$ cat src/rtl/display_7seg_5bits.sv
// display_7seg_5bits: shows a 5-bit value (0..31) in decimal on the two lower
// digits of a 4-digit multiplexed seven-segment display. The two upper digits
// are scanned but kept dark, so every digit gets the same duty cycle.
// The value is captured once per scan frame, at the edge that selects the units
// digit. A frame therefore never mixes digits from two different values.
module display_7seg_5bits #(
   parameter int REFRESH_DIV = 50000,
   parameter bit BLANK_LZ    = 1'b1
) (
   input  logic       clk_i,
   input  logic       rst_i,
   input  logic [4:0] valor_i,
   input  logic       en_i,
   output logic [6:0] seg_o,
   output logic [3:0] an_o,
   output logic       dp_o
);

   localparam int            CW     = (REFRESH_DIV > 1) ? $clog2(REFRESH_DIV) : 1;
   localparam logic [CW-1:0] TC_VAL = CW'(REFRESH_DIV - 1);

   localparam logic [6:0] SEG_DARK = 7'b1111111;
   localparam logic [3:0] AN_DARK  = 4'b1111;

   logic [CW-1:0] r_div_cnt;
   logic [1:0]    r_idx;
   logic [4:0]    r_snap;
   logic [6:0]    r_seg;
   logic [3:0]    r_an;

   logic          w_tc;
   logic [1:0]    w_idx_next;
   logic [4:0]    w_snap_next;
   logic [3:0]    w_tens;
   logic [3:0]    w_units;
   logic [6:0]    w_seg_next;
   logic [3:0]    w_an_next;

   // Active-low glyph for one decimal digit, bit order {g,f,e,d,c,b,a}.
   function automatic logic [6:0] f_glyph(input logic [3:0] d);
      logic [6:0] g;
      case (d)
         4'd0:    g = 7'b1000000;
         4'd1:    g = 7'b1111001;
         4'd2:    g = 7'b0100100;
         4'd3:    g = 7'b0110000;
         4'd4:    g = 7'b0011001;
         4'd5:    g = 7'b0010010;
         4'd6:    g = 7'b0000010;
         4'd7:    g = 7'b1111000;
         4'd8:    g = 7'b0000000;
         4'd9:    g = 7'b0010000;
         default: g = SEG_DARK;
      endcase
      return g;
   endfunction

   assign w_tc = (r_div_cnt == TC_VAL);

   // Next index and the snapshot the display will use after this edge. The
   // output register looks at these, so the units digit appears together with
   // the freshly captured value rather than one slot late.
   always_comb begin
      w_idx_next  = r_idx;
      w_snap_next = r_snap;
      if (w_tc) begin
         w_idx_next = r_idx + 2'd1;
         if (r_idx == 2'd3) begin
            w_snap_next = valor_i;
         end
      end
   end

   // Binary to two BCD digits; the value never exceeds 31, so tens is 0..3.
   always_comb begin
      w_tens  = 4'd0;
      w_units = 4'(w_snap_next);
      if (w_snap_next >= 5'd30) begin
         w_tens  = 4'd3;
         w_units = 4'(w_snap_next - 5'd30);
      end else if (w_snap_next >= 5'd20) begin
         w_tens  = 4'd2;
         w_units = 4'(w_snap_next - 5'd20);
      end else if (w_snap_next >= 5'd10) begin
         w_tens  = 4'd1;
         w_units = 4'(w_snap_next - 5'd10);
      end
   end

   // Anode/segment pattern for the next index; dark when disabled or unused.
   always_comb begin
      w_an_next  = AN_DARK;
      w_seg_next = SEG_DARK;
      if (en_i) begin
         case (w_idx_next)
            2'd0: begin
               w_an_next  = 4'b1110;
               w_seg_next = f_glyph(w_units);
            end
            2'd1: begin
               if (!(BLANK_LZ && (w_tens == 4'd0))) begin
                  w_an_next  = 4'b1101;
                  w_seg_next = f_glyph(w_tens);
               end
            end
            default: begin
               w_an_next  = AN_DARK;
               w_seg_next = SEG_DARK;
            end
         endcase
      end
   end

   // Refresh divider, digit index and once-per-frame value snapshot.
   always_ff @(posedge clk_i or posedge rst_i) begin
      if (rst_i) begin
         r_div_cnt <= '0;
         r_idx     <= 2'd3;
         r_snap    <= 5'd0;
      end else begin
         r_div_cnt <= w_tc ? '0 : r_div_cnt + 1'b1;
         r_idx     <= w_idx_next;
         r_snap    <= w_snap_next;
      end
   end

   // Registered display drive; reloaded every cycle so enable acts at once.
   always_ff @(posedge clk_i or posedge rst_i) begin
      if (rst_i) begin
         r_an  <= AN_DARK;
         r_seg <= SEG_DARK;
      end else begin
         r_an  <= w_an_next;
         r_seg <= w_seg_next;
      end
   end

   assign an_o  = r_an;
   assign seg_o = r_seg;
   assign dp_o  = 1'b1;

endmodule
$ cat config.mk
export PLATFORM = asap7
export DESIGN_NAME = display_7seg_5bits
export DESIGN_NICKNAME = d
export VERILOG_FILES = /design/src/rtl/display_7seg_5bits.sv
export SDC_FILE = /design/constraint.sdc
export NUM_CORES = 1
export LEC_CHECK = 0
export ABC_AREA = 1
export BUFFER_PORTS_ARGS = -buffer_cell BUFx2_ASAP7_75t_R
export CAP_MARGIN = 10
export CORE_MARGIN = 2
export CORE_UTILIZATION = 30
export CORNER = WC
export DETAILED_ROUTE_END_ITERATION = 6
export GPL_ROUTABILITY_DRIVEN = 0
export HOLD_SLACK_MARGIN = 12.0
export SYNTH_ARGS = -nofsm -noshare
export SYNTH_HDL_FRONTEND = slang
export SYNTH_SLANG_ARGS = --single-unit
$ cat constraint.sdc
# times in ps, capacitances in fF
create_clock -name clk_i -period 760 [get_ports clk_i]
set_input_delay 0 -clock clk_i [delete_from_list [all_inputs] [get_ports clk_i]]
set_output_delay 0 -clock clk_i [all_outputs]
set_load 0.5 [all_outputs]
==> reports/qor.txt, run 1 <==
crit path time final: 611 ps
vias: 1884
Syn Area/Cell: 0.134 um^2
I/O pins: 20
final WL: 485 um
PwrDens: 1700 nW/um^2
worst r2r src: r_div_cnt[0]
Reg power frac: 0.431
power share of the clock group: 0.498
first-iteration detailed-routing DRC count: 28
status: finished, final reports clean
Ys Warns: 1
Yosys cell types: 26
register area share after synthesis: 0.400
logic gate share of total power: 0.071
gr usage total: 0.0310
Tightest Hold Check Type: input pin to flop
Clock Skew: 9.36 ps
HPWL Detailed: 390 um
Die ar.: 198 um^2
maximum clock rate: 1640 MHz
max-slew violation count: 0
worst setup path startpoint: r_div_cnt[0]
total clock sinks: 32
CP Max Fanout: 6
Peak VDD IR: 0.646 mV
HP Start: valor_i[0]
standard-cell rows: 36
GRT Residual Overflow: 0
FF-to-FF setup slack: 149 ps
startpoint types: flop
WL per Instance: 1.35 um
Critical Path RT: 809 ps
Netlist Area Pre-Place: 30.4 um^2
layout overhead on the synthesized area: 19.0%
number of global-route vias before repair: 1678
Antenna Nets Post-Route: 0
FF+latch count, synth: 32
clock-pin slew on the worst setup and hold paths: 51 ps
final worst-path cycle share: 0.803
Skew-Pair Late Insertion Delay: 77 ps
post-synthesis cell count: 226
Top FF cell, synth: DFFASRHQNx1
layout cell share with drive strength beyond 1: 0.272
Starting Density: 0.313
crit path capture type: flop
Data arrival, critical path: 659 ps
Crit Path Class: flop to flop
vias per inst: 5.25
Async SR Flop Fraction: 1.00
Nets: 294
Die Wd: 14.1 um
setup bufs post-CTS: 0
Slew @ Worst Pin: 247 ps
Internal: 0.0451 mW
post_cts resized: 0
CTS root buffer: BUFx2
port bufs: 16
Initial DRT Pass Iterations: 2
Slew HR: 0.227
Sw Share: 0.260
Final setup violation count: 0
RSZ-0062 raised after global routing: false
pin count of the biggest net entering global routing: 33
Core Region: 97.1 um^2
chip height: 14.1 um
CTS tree: done
number of buffers created by CTS: 5
Fillers: 504
hold_ws: 26.2 ps
drt drc: 0
leak pwr: 381 nW
first-pass GRT wire length: 788 um
Psw: 0.0160 mW
htree depth: 2
max cap viols: 0
final hold violation count: 0
CTS Buffer Depth: 2
Total Neg Setup Slack: 0 ps
antenna cells: 0
[cells by family after synthesis]
family          share of synthesized area
compound gates                      0.151
xor+xnor                           0.0476
buf+inv                            0.0850
flops                               0.400
other cells                       0.00144
simple gates                        0.316
[area by class of cell]
cell class	count	area [um^2]	area share
inverter	42	2.00	0.0553
tap	72	2.10	0.0581
sequential	32	12.1	0.336
timing repair buffer	25	1.82	0.0504
multi-input combinational	145	15.6	0.432
tie	35	1.53	0.0424
clock buffer	8	0.948	0.0262
[synth_stat cells, drive strengths merged (3+ instances only)]
cell type	instances	area [um^2]
AND2	11	1.02
AND3	11	0.962
AO21	11	0.991
AOI21	11	1.28
BUF	6	0.598
DFFASRHQN	32	12.1
INV	42	1.98
NAND2	35	3.53
NAND3	3	0.481
NOR2	33	3.18
OAI21	13	1.52
XOR2	9	1.44
[routing by layer]
layer	track usage	wire [um]	vias up
M1	-	-	773
M2	0.0695	204	1025
M3	0.0604	239	66
M4	0.00841	24	20
M5	0.0129	17	0
M6	0	0	0
M7	0	0	-
[path summary, 6_finish.rpt]
check                           cells past startpoint           end
max in group asynchronous                           4      r_idx[0]
worst max-delay path                               16      seg_o[5]
worst max register to register                     16      seg_o[5]
min in group asynchronous                           4  r_div_cnt[4]
worst min-delay path                                4     r_snap[0]
worst min register to register                      0  r_div_cnt[0]
[placed cells by master, fill, tap and decap left out]
cell | Yosys | final
AND2x2 | 10 | 10
AND2x4 | 1 | 1
AND3x1 | 11 | 11
AO21x1 | 9 | 9
AO21x2 | 2 | 2
AO31x2 | 1 | 1
AOI211x1 | 2 | 2
AOI21x1 | 11 | 11
BUFx10 | 0 | 2
BUFx2 | 3 | 30
BUFx8 | 0 | 1
DFFASRHQNx1 | 32 | 32
INVx1 | 36 | 35
INVx2 | 4 | 5
INVx4 | 2 | 2
NAND2x1 | 27 | 27
NAND2x2 | 8 | 8
NAND3x1 | 3 | 3
NOR2x1 | 28 | 28
NOR2x2 | 5 | 5
NOR3x1 | 2 | 2
OA21x2 | 2 | 2
OAI21x1 | 13 | 13
OR3x1 | 1 | 1
TIEHIx1 | 1 | 35
XOR2x2 | 9 | 9
[worst max-delay path: stages, from the launching register on]
cell	delay (ps)
DFFASRHQNx1	116
NOR2x2	37
NAND2x2	45
INVx4	21
NAND2x1	29
OAI21x1	25
NAND2x2	42
INVx4	23
OAI21x1	37
INVx2	21
OAI21x1	35
NOR2x2	33
NOR2x2	34
NAND2x2	22
NAND2x1	24
INVx1	19
OAI21x1	18
[power by group through the flow]
| stage | sequential (mW) | clock, mW | combinational (mW) |
|---|---|---|---|
| after floorplan | 0.0273 | 0 | 0.00285 |
| after global placement | 0.0273 | 0 | 0.00385 |
| after detailed placement | 0.0273 | 0 | 0.00384 |
| after CTS | 0.0264 | 0.0316 | 0.00440 |
| after global routing | 0.0265 | 0.0327 | 0.00477 |
| final | 0.0265 | 0.0306 | 0.00439 |
[timing repair]
item | CTS | global route
hold buffers | 9 | 0
endpoints found under the setup margin | 0 | 0
hold endpoints to repair | 37 | 0
[through the flow]
step / power (mW) / instances / setup WS [ps] / cell area [um^2] / utilization
final: 0.0614 / 359 / 149 / 36.1 / 0.372
after global routing: 0.0639 / 359 / 121 / 36.1 / 0.372
after CTS: 0.0625 / 359 / 148 / 36.1 / 0.372
after detailed placement: 0.0312 / 342 / 150 / 34.5 / 0.356
after global placement: 0.0312 / 342 / 148 / 34.5 / 0.356
after floorplan: 0.0302 / 260 / 195 / 31.8 / -
[sequential cells by signal, summed over array words and instances, names as in the netlist]
register	count
r_div_cnt	16
r_snap	5
an_o	2
seg_o	7
r_idx	2
Power figures use the tool's default switching activity.
==> run 2, diff against run 1 <==
--- a/config.mk
+++ b/config.mk
@@ -5,7 +5,7 @@
 export SDC_FILE = /design/constraint.sdc
 export NUM_CORES = 1
 export LEC_CHECK = 0
-export ABC_AREA = 1
+export ABC_AREA = 0
 export BUFFER_PORTS_ARGS = -buffer_cell BUFx2_ASAP7_75t_R
 export CAP_MARGIN = 10
 export CORE_MARGIN = 2
==> constraint.sdc (replaced) <==
# times in ps, capacitances in fF
create_clock -name clk_i -period 592 [get_ports clk_i]
set_input_delay 0 -clock clk_i [delete_from_list [all_inputs] [get_ports clk_i]]
set_output_delay 0 -clock clk_i [all_outputs]
set_load 0.5 [all_outputs]
==> reports/qor.txt, run 2 <==
most frequent cell after synthesis: DFFASRHQNx1 (was INVx1)
area leader, netlist: DFFASRHQNx1 (unchanged)
setup bufs post-CTS: 0 (unchanged)
first-iteration detailed-routing DRC count: 57 (was 28)
post-synthesis cell count: 202 (was 226)
Die Wd: 13.7 um (was 14.1 um)
Top FF cell, synth: DFFASRHQNx1 (unchanged)
register area share after synthesis: 0.429 (was 0.400)
CP Max Fanout: 7 (was 6)
share of the synthesized area in the top cell type: 0.429 (was 0.400)
Critical R2R Capture: seg_o[5] (unchanged)
Async SR Flop Fraction: 1.00 (unchanged)
Largest register FFs: 16 (unchanged)
FF+latch count, synth: 32 (unchanged)
startpoint types: flop (unchanged)
Data arrival, critical path: 622 ps (was 659 ps)
Yosys cell types: 38 (was 26)
Core Region: 90.8 um^2 (was 97.1 um^2)
antenna cells: 0 (unchanged)
hold path depth: 5 (was 4)
area occupied by registers: 12.1 um^2 (unchanged)
Final setup violation count: 0 (unchanged)
Final Instance Area: 35.6 um^2 (was 36.1 um^2)
Slew @ Worst Pin: 244 ps (was 247 ps)
vias per inst: 5.81 (was 5.25)
layout overhead on the synthesized area: 25.7% (was 19.0%)
Slew HR: 0.239 (was 0.227)
number of global-route vias before repair: 1925 (was 1678)
commonest non-fill, non-tap cell in the layout: BUFx2
FF-to-FF setup slack: 22 ps (was 149 ps)
crit path capture type: flop (unchanged)
chip height: 13.7 um (was 14.1 um)
placed cell count: 339 (was 342)
leak pwr: 409 nW (was 381 nW)
layout cell share with drive strength beyond 1: 0.366 (was 0.272)
number of buffers created by CTS: 5 (unchanged)
Design Power: 0.0724 mW (was 0.0614 mW)
Skew-Pair Late Insertion Delay: 78 ps (was 77 ps)
RSZ-0062 raised after global routing: false (unchanged)
most frequent CP cell: OR4x1 (was OAI21x1)
final hold violation count: 0 (unchanged)
htree depth: 2 (unchanged)
max-slew violation count: 0 (unchanged)
total clock sinks: 32 (unchanged)
gr usage total: 0.0357 (was 0.0310)
crit-path max cell delay: 106 ps (was 116 ps)
Nets: 291 (was 294)
Initial DRT Pass Iterations: 3 (was 2)
final WL: 562 um (was 485 um)
WL per Instance: 1.59 um (was 1.35 um)
CTS Buffer Depth: 2 (unchanged)
Clock Skew: 7.74 ps (was 9.36 ps)
Syn Area/Cell: 0.140 um^2 (was 0.134 um^2)
Crit-path slowest cell: DFFASRHQNx1 (unchanged)
Starting Density: 0.312 (was 0.313)
first-pass GRT wire length: 906 um (was 788 um)
hold_ws: 13.8 ps (was 26.2 ps)
worst-path cell chain: INVx1 -> OR4x1 -> OR4x1 -> BUFx6f -> AO21x1 -> BUFx2 -> NAND2x1 -> OA21x2 -> OA211x2 -> OR4x1 (was NOR2x2 -> NAND2x2 -> INVx4 -> NAND2x1 -> OAI21x1 -> NAND2x2 -> INVx4 -> OAI21x1 -> INVx2 -> OAI21x1 -> NOR2x2 -> NOR2x2 -> NAND2x2 -> NAND2x1 -> INVx1 -> OAI21x1)
PwrDens: 2030 nW/um^2 (was 1700 nW/um^2)
Crit Path Class: flop to flop (unchanged)
Antenna Nets Post-Route: 0 (unchanged)
HPWL Detailed: 435 um (was 390 um)
port bufs: 16 (unchanged)
Peak VDD IR: 0.815 mV (was 0.646 mV)
Total Neg Setup Slack: 0 ps (unchanged)
Commonest cells post-synth: DFFASRHQNx1 (32), INVx1 (25), AND2x2 (13), AO21x1 (13), AND3x1 (11) (was INVx1 (36), DFFASRHQNx1 (32), NOR2x1 (28))
R2R depth: 10 (was 16)
placed cell areas: 34.2 um^2 (was 34.5 um^2)
CTS root buffer: BUFx2 (unchanged)
Die ar.: 188 um^2 (was 198 um^2)
drt drc: 0 (unchanged)
I/O pins: 20 (unchanged)
Fillers: 461 (was 504)
Tightest Hold Check Type: input pin to flop (unchanged)
final worst-path cycle share: 0.964 (was 0.803)
standard-cell rows: 35 (was 36)
pin count of the biggest net entering global routing: 33 (unchanged)
maximum clock rate: 1750 MHz (was 1640 MHz)
largest register by flop count: r_div_cnt (unchanged)
worst r2r src: r_div_cnt[11] (was r_div_cnt[0])
CTS tree: done (unchanged)
HP Start: en_i (was valor_i[0])
status: finished, final reports clean (unchanged)
most frequent cells in the layout: BUFx2 (53), TIEHIx1 (35), DFFASRHQNx1 (32) (was INVx1 (35), TIEHIx1 (35), DFFASRHQNx1 (32))
Critical Path RT: 643 ps (was 809 ps)
GRT Residual Overflow: 0 (unchanged)
Place WS: 19.7 ps (was 150 ps)
hold endpoint: seg_o[1] (was r_snap[0])
setup ws final: 21.6 ps (was 149 ps)
fin cells: 354 (was 359)
vias: 2055 (was 1884)
Final Util: 0.392 (was 0.372)
Multi-input gate area: 14.3 um^2 (was 15.6 um^2)
Netlist Area Pre-Place: 28.3 um^2 (was 30.4 um^2)
Ys Warns: 1 (unchanged)
top cells by area, synth: DFFASRHQNx1 (43%), AND2x2 (4.0%), AO21x1 (4.0%), INVx1 (3.9%), AND3x1 (3.4%) (was DFFASRHQNx1 (40%), NOR2x1 (8.1%), NAND2x1 (7.8%), INVx1 (5.2%), OAI21x1 (5.0%))
max cap viols: 0 (unchanged)
clock-pin slew on the worst setup and hold paths: 50 ps (was 51 ps)
crit path time final: 570 ps (was 611 ps)
run 2: power by group:
| part | total (mW) | switching (mW) | internal (mW) |
|---|---|---|---|
| Sequential | 0.0344 | 0.000129 | 0.0342 |
| Clock | 0.0316 | 0.0175 | 0.0141 |
| Combinational | 0.00630 | 0.00375 | 0.00223 |
run 2: timing repair:
| item | in CTS | in global routing |
|---|---|---|
| endpoints found under the setup margin | 0 | 2 |
| hold endpoints to repair | 38 | 0 |
| hold buffers | 7 | 0 |
| gates resized for setup | 0 | 1 |
run 2: area by class of cell:
cell class	count	share of cell area
multi-input cells	133	0.402
clock inverters	1	0.00205
repair buffers	48	0.100
inverters	28	0.0365
flip-flops and latches	32	0.341
well taps	70	0.0574
tie cells	35	0.0430
clock buffers	7	0.0180
run 2: worst max path at each step:
stage | start | endpoint | slack (ps) | cells after the start
final | r_div_cnt[11] | seg_o[5] | 22 | 10
after global routing | r_div_cnt[3] | seg_o[3] | 0.5 | 10
after CTS | r_div_cnt[3] | seg_o[5] | 10 | 10
after detailed placement | r_div_cnt[3] | seg_o[5] | 20 | 10
after global placement | r_div_cnt[3] | seg_o[5] | 25 | 10
after floorplan | r_div_cnt[0] | seg_o[5] | -9 | 9
run 2: kinds of logic after synthesis:
| kind of cell | count (synthesis) | share of synthesized area |
|---|---|---|
| AND/OR/NAND/NOR | 80 | 0.268 |
| adder cells (fa/ha/maj) | 1 | 0.00464 |
| AO/OA/AOI/OAI | 41 | 0.164 |
| other | 1 | 0.00155 |
| flip-flops | 32 | 0.429 |
| buffers and inverters | 36 | 0.0696 |
| XOR/XNOR | 11 | 0.0629 |
run 2: critical path: cells and delay by family (launching register included):
| kind | cells | cell delay (ps) |
|---|---|---|
| and+or+nand+nor | 4 | 213 |
| buffers and inverters | 3 | 116 |
| DFF | 1 | 106 |
| AOI/OAI and AO/OA | 3 | 107 |
run 2: layer usage:
| layer | routed length (um) | share of wire | global-route usage |
|---|---|---|---|
| M7 | 0 | 0 | 0 |
| M2 | 234 | 0.42 | 0.0784 |
| M3 | 283 | 0.50 | 0.0715 |
| M4 | 33 | 0.059 | 0.0150 |
| M5 | 11 | 0.020 | 0.00843 |
| M6 | 0 | 0 | 0 |
==> run 3, diff against run 2 <==
--- a/config.mk
+++ b/config.mk
@@ -5,7 +5,7 @@
 export SDC_FILE = /design/constraint.sdc
 export NUM_CORES = 1
 export LEC_CHECK = 0
-export ABC_AREA = 0
+export ABC_AREA = 1
 export BUFFER_PORTS_ARGS = -buffer_cell BUFx2_ASAP7_75t_R
 export CAP_MARGIN = 10
 export CORE_MARGIN = 2
==> reports/qor.txt, run 3 (synthesis results as in run 1) <==
FF-to-FF setup slack: 24 ps (was 22 ps)
Core Region: 97.1 um^2 (was 90.8 um^2)
most frequent cells in the layout: BUFx2 (52), TIEHIx1 (35), INVx1 (34) (was BUFx2 (53), TIEHIx1 (35), DFFASRHQNx1 (32))
Final setup violation count: 0 (unchanged)
HPWL Detailed: 395 um (was 435 um)
gr usage total: 0.0327 (was 0.0357)
final WL: 503 um (was 562 um)
CTS Buffer Depth: 2 (unchanged)
first-pass GRT wire length: 839 um (was 906 um)
htree depth: 2 (unchanged)
GRT Residual Overflow: 0 (unchanged)
most frequent CP cell: AOI21x1 (was OR4x1)
hold_ws: 22.6 ps (was 13.8 ps)
Die ar.: 198 um^2 (was 188 um^2)
WP buf/inv: 2 (was 3)
Die Wd: 14.1 um (was 13.7 um)
Nets: 317 (was 291)
Data arrival, critical path: 617 ps (was 622 ps)
Critical Path RT: 641 ps (was 643 ps)
max cap viols: 0 (unchanged)
Clock Skew: 6.80 ps (was 7.74 ps)
Antenna Nets Post-Route: 0 (unchanged)
vias per inst: 5.24 (was 5.81)
HP Start: valor_i[0] (was en_i)
Starting Density: 0.313 (was 0.312)
Design Power: 0.0712 mW (was 0.0724 mW)
CP top delay family: simple AND/OR/NAND/NOR gates (unchanged)
total clock sinks: 32 (unchanged)
vias: 1998 (was 2055)
crit path time final: 568 ps (was 570 ps)
worst r2r src: r_div_cnt[7] (was r_div_cnt[11])
Final Util: 0.388 (was 0.392)
worst setup path startpoint: r_div_cnt[7] (was r_div_cnt[11])
drt drc: 0 (unchanged)
M3 routed WL: 258 um (was 283 um)
commonest non-fill, non-tap cell in the layout: BUFx2 (unchanged)
Place WS: 8.57 ps (was 19.7 ps)
Slew @ Worst Pin: 235 ps (was 244 ps)
standard-cell rows: 36 (was 35)
chip height: 14.1 um (was 13.7 um)
CP Max Fanout: 5 (was 7)
Peak VDD IR: 0.684 mV (was 0.815 mV)
Initial DRT Pass Iterations: 4 (was 3)
Slew HR: 0.264 (was 0.239)
number of global-route vias before repair: 1883 (was 1925)
Skew-Pair Late Insertion Delay: 75 ps (was 78 ps)
worst-path cell chain: INVx2 -> NOR2x1 -> NAND2x1 -> NOR2x1 -> NAND3x1 -> NAND2x2 -> BUFx2 -> AOI21x1 -> OAI21x1 -> AOI21x1 -> NOR2x2 -> AOI21x1 -> AOI21x1 -> NAND2x1 (was INVx1 -> OR4x1 -> OR4x1 -> BUFx6f -> AO21x1 -> BUFx2 -> NAND2x1 -> OA21x2 -> OA211x2 -> OR4x1)
crit-path max cell delay: 108 ps (was 106 ps)
CTS tree: done (unchanged)
number of buffers created by CTS: 5 (unchanged)
CTS root buffer: BUFx2 (unchanged)
final hold violation count: 0 (unchanged)
Largest register FFs: 16 (unchanged)
WL M2: 203 um (was 234 um)
PwrDens: 1890 nW/um^2 (was 2030 nW/um^2)
port bufs: 16 (unchanged)
Tightest Hold Check Type: input pin to flop (unchanged)
M4 wire len: 23 um (was 33 um)
pin count of the biggest net entering global routing: 33 (unchanged)
setup ws final: 24.0 ps (was 21.6 ps)
max-slew violation count: 0 (unchanged)
startpoint types: flop (unchanged)
largest register by flop count: r_div_cnt (unchanged)
maximum clock rate: 1760 MHz (was 1750 MHz)
Crit-path slowest cell: DFFASRHQNx1 (unchanged)
Crit Path Class: flop to flop (unchanged)
I/O pins: 20 (unchanged)
WL per Instance: 1.32 um (was 1.59 um)
layout overhead on the synthesized area: 24.2% (was 25.7%)
status: finished, final reports clean (unchanged)
leak pwr: 421 nW (was 409 nW)
crit path capture type: flop (unchanged)
final worst-path cycle share: 0.959 (was 0.964)
first-iteration detailed-routing DRC count: 40 (was 57)
antenna cells: 0 (unchanged)
clock-pin slew on the worst setup and hold paths: 46 ps (was 50 ps)
layout cell share with drive strength beyond 1: 0.337 (was 0.366)
## run 3: cell count changes in the layout (fill, tap and decap cells not counted), moves of 5 or more
cell	before	now
NOR2x1	10	28
NAND2x1	10	26
INVx1	24	34
NAND2x2	0	9
AND5x1	8	0
AOI21x1	3	11
OAI21x1	6	13
OR3x1	8	1
OR4x1	7	0
OR2x2	6	0
NOR2x2	0	5
XNOR2x2	5	0
## run 3: layout make-up
| type | instances | area, um^2 |
|---|---|---|
| Fill cell | 513 | 59.4 |
| Multi-Input combinational cell | 145 | 15.7 |
| Sequential cell | 32 | 12.1 |
| Timing Repair Buffer | 48 | 3.51 |
| Tap cell | 72 | 2.10 |
| Inverter | 42 | 2.01 |
| Tie cell | 35 | 1.53 |
| Clock buffer | 7 | 0.714 |
## run 3: path summary, 6_finish.rpt
kind                                end  cells after the start
max                            seg_o[3]                     14
min                           r_snap[0]                      4
max reg2reg                    seg_o[3]                     14
min reg2reg                r_div_cnt[9]                      2
max in group asynchronous       an_o[1]                      4
min in group asynchronous     r_snap[0]                      4
## run 3: metrics by stage
stage | area (um^2) | std cells | TNS [ps]
floorplan | 31.8 | 260 | 0
global placement | 35.5 | 355 | 0
detailed placement | 35.5 | 355 | 0
CTS | 36.8 | 370 | 0
global route | 37.7 | 381 | -0.849
finish | 37.7 | 381 | 0
## run 3: routing by layer
layer | vias to the layer above | part of all wire | global-route usage
M7 | - | 0 | 0
M5 | 0 | 0.034 | 0.0131
M3 | 48 | 0.51 | 0.0674
M2 | 1114 | 0.40 | 0.0683
M4 | 18 | 0.046 | 0.0102
M6 | 0 | 0 | 0
M1 | 818 | - | -
## run 3: report_power, final
group          total (mW)  internal (mW)  switching (mW)
sequential         0.0340         0.0338        0.000106
combinational     0.00555        0.00194         0.00328
clock              0.0317         0.0156          0.0161
## run 3: tightest hold or removal path: cells and delay by family
family / cells / cell delay [ps]
AOI/OAI and AO/OA: 1 / 34
buffers and inverters: 2 / 49
and+or+nand+nor: 1 / 42
## run 3: timing repair
action	in CTS	in global routing
hold buffers	8	0
setup buffers	0	11
hold endpoints to repair	39	0
endpoints found under the setup margin	0	5
resized for setup	0	4
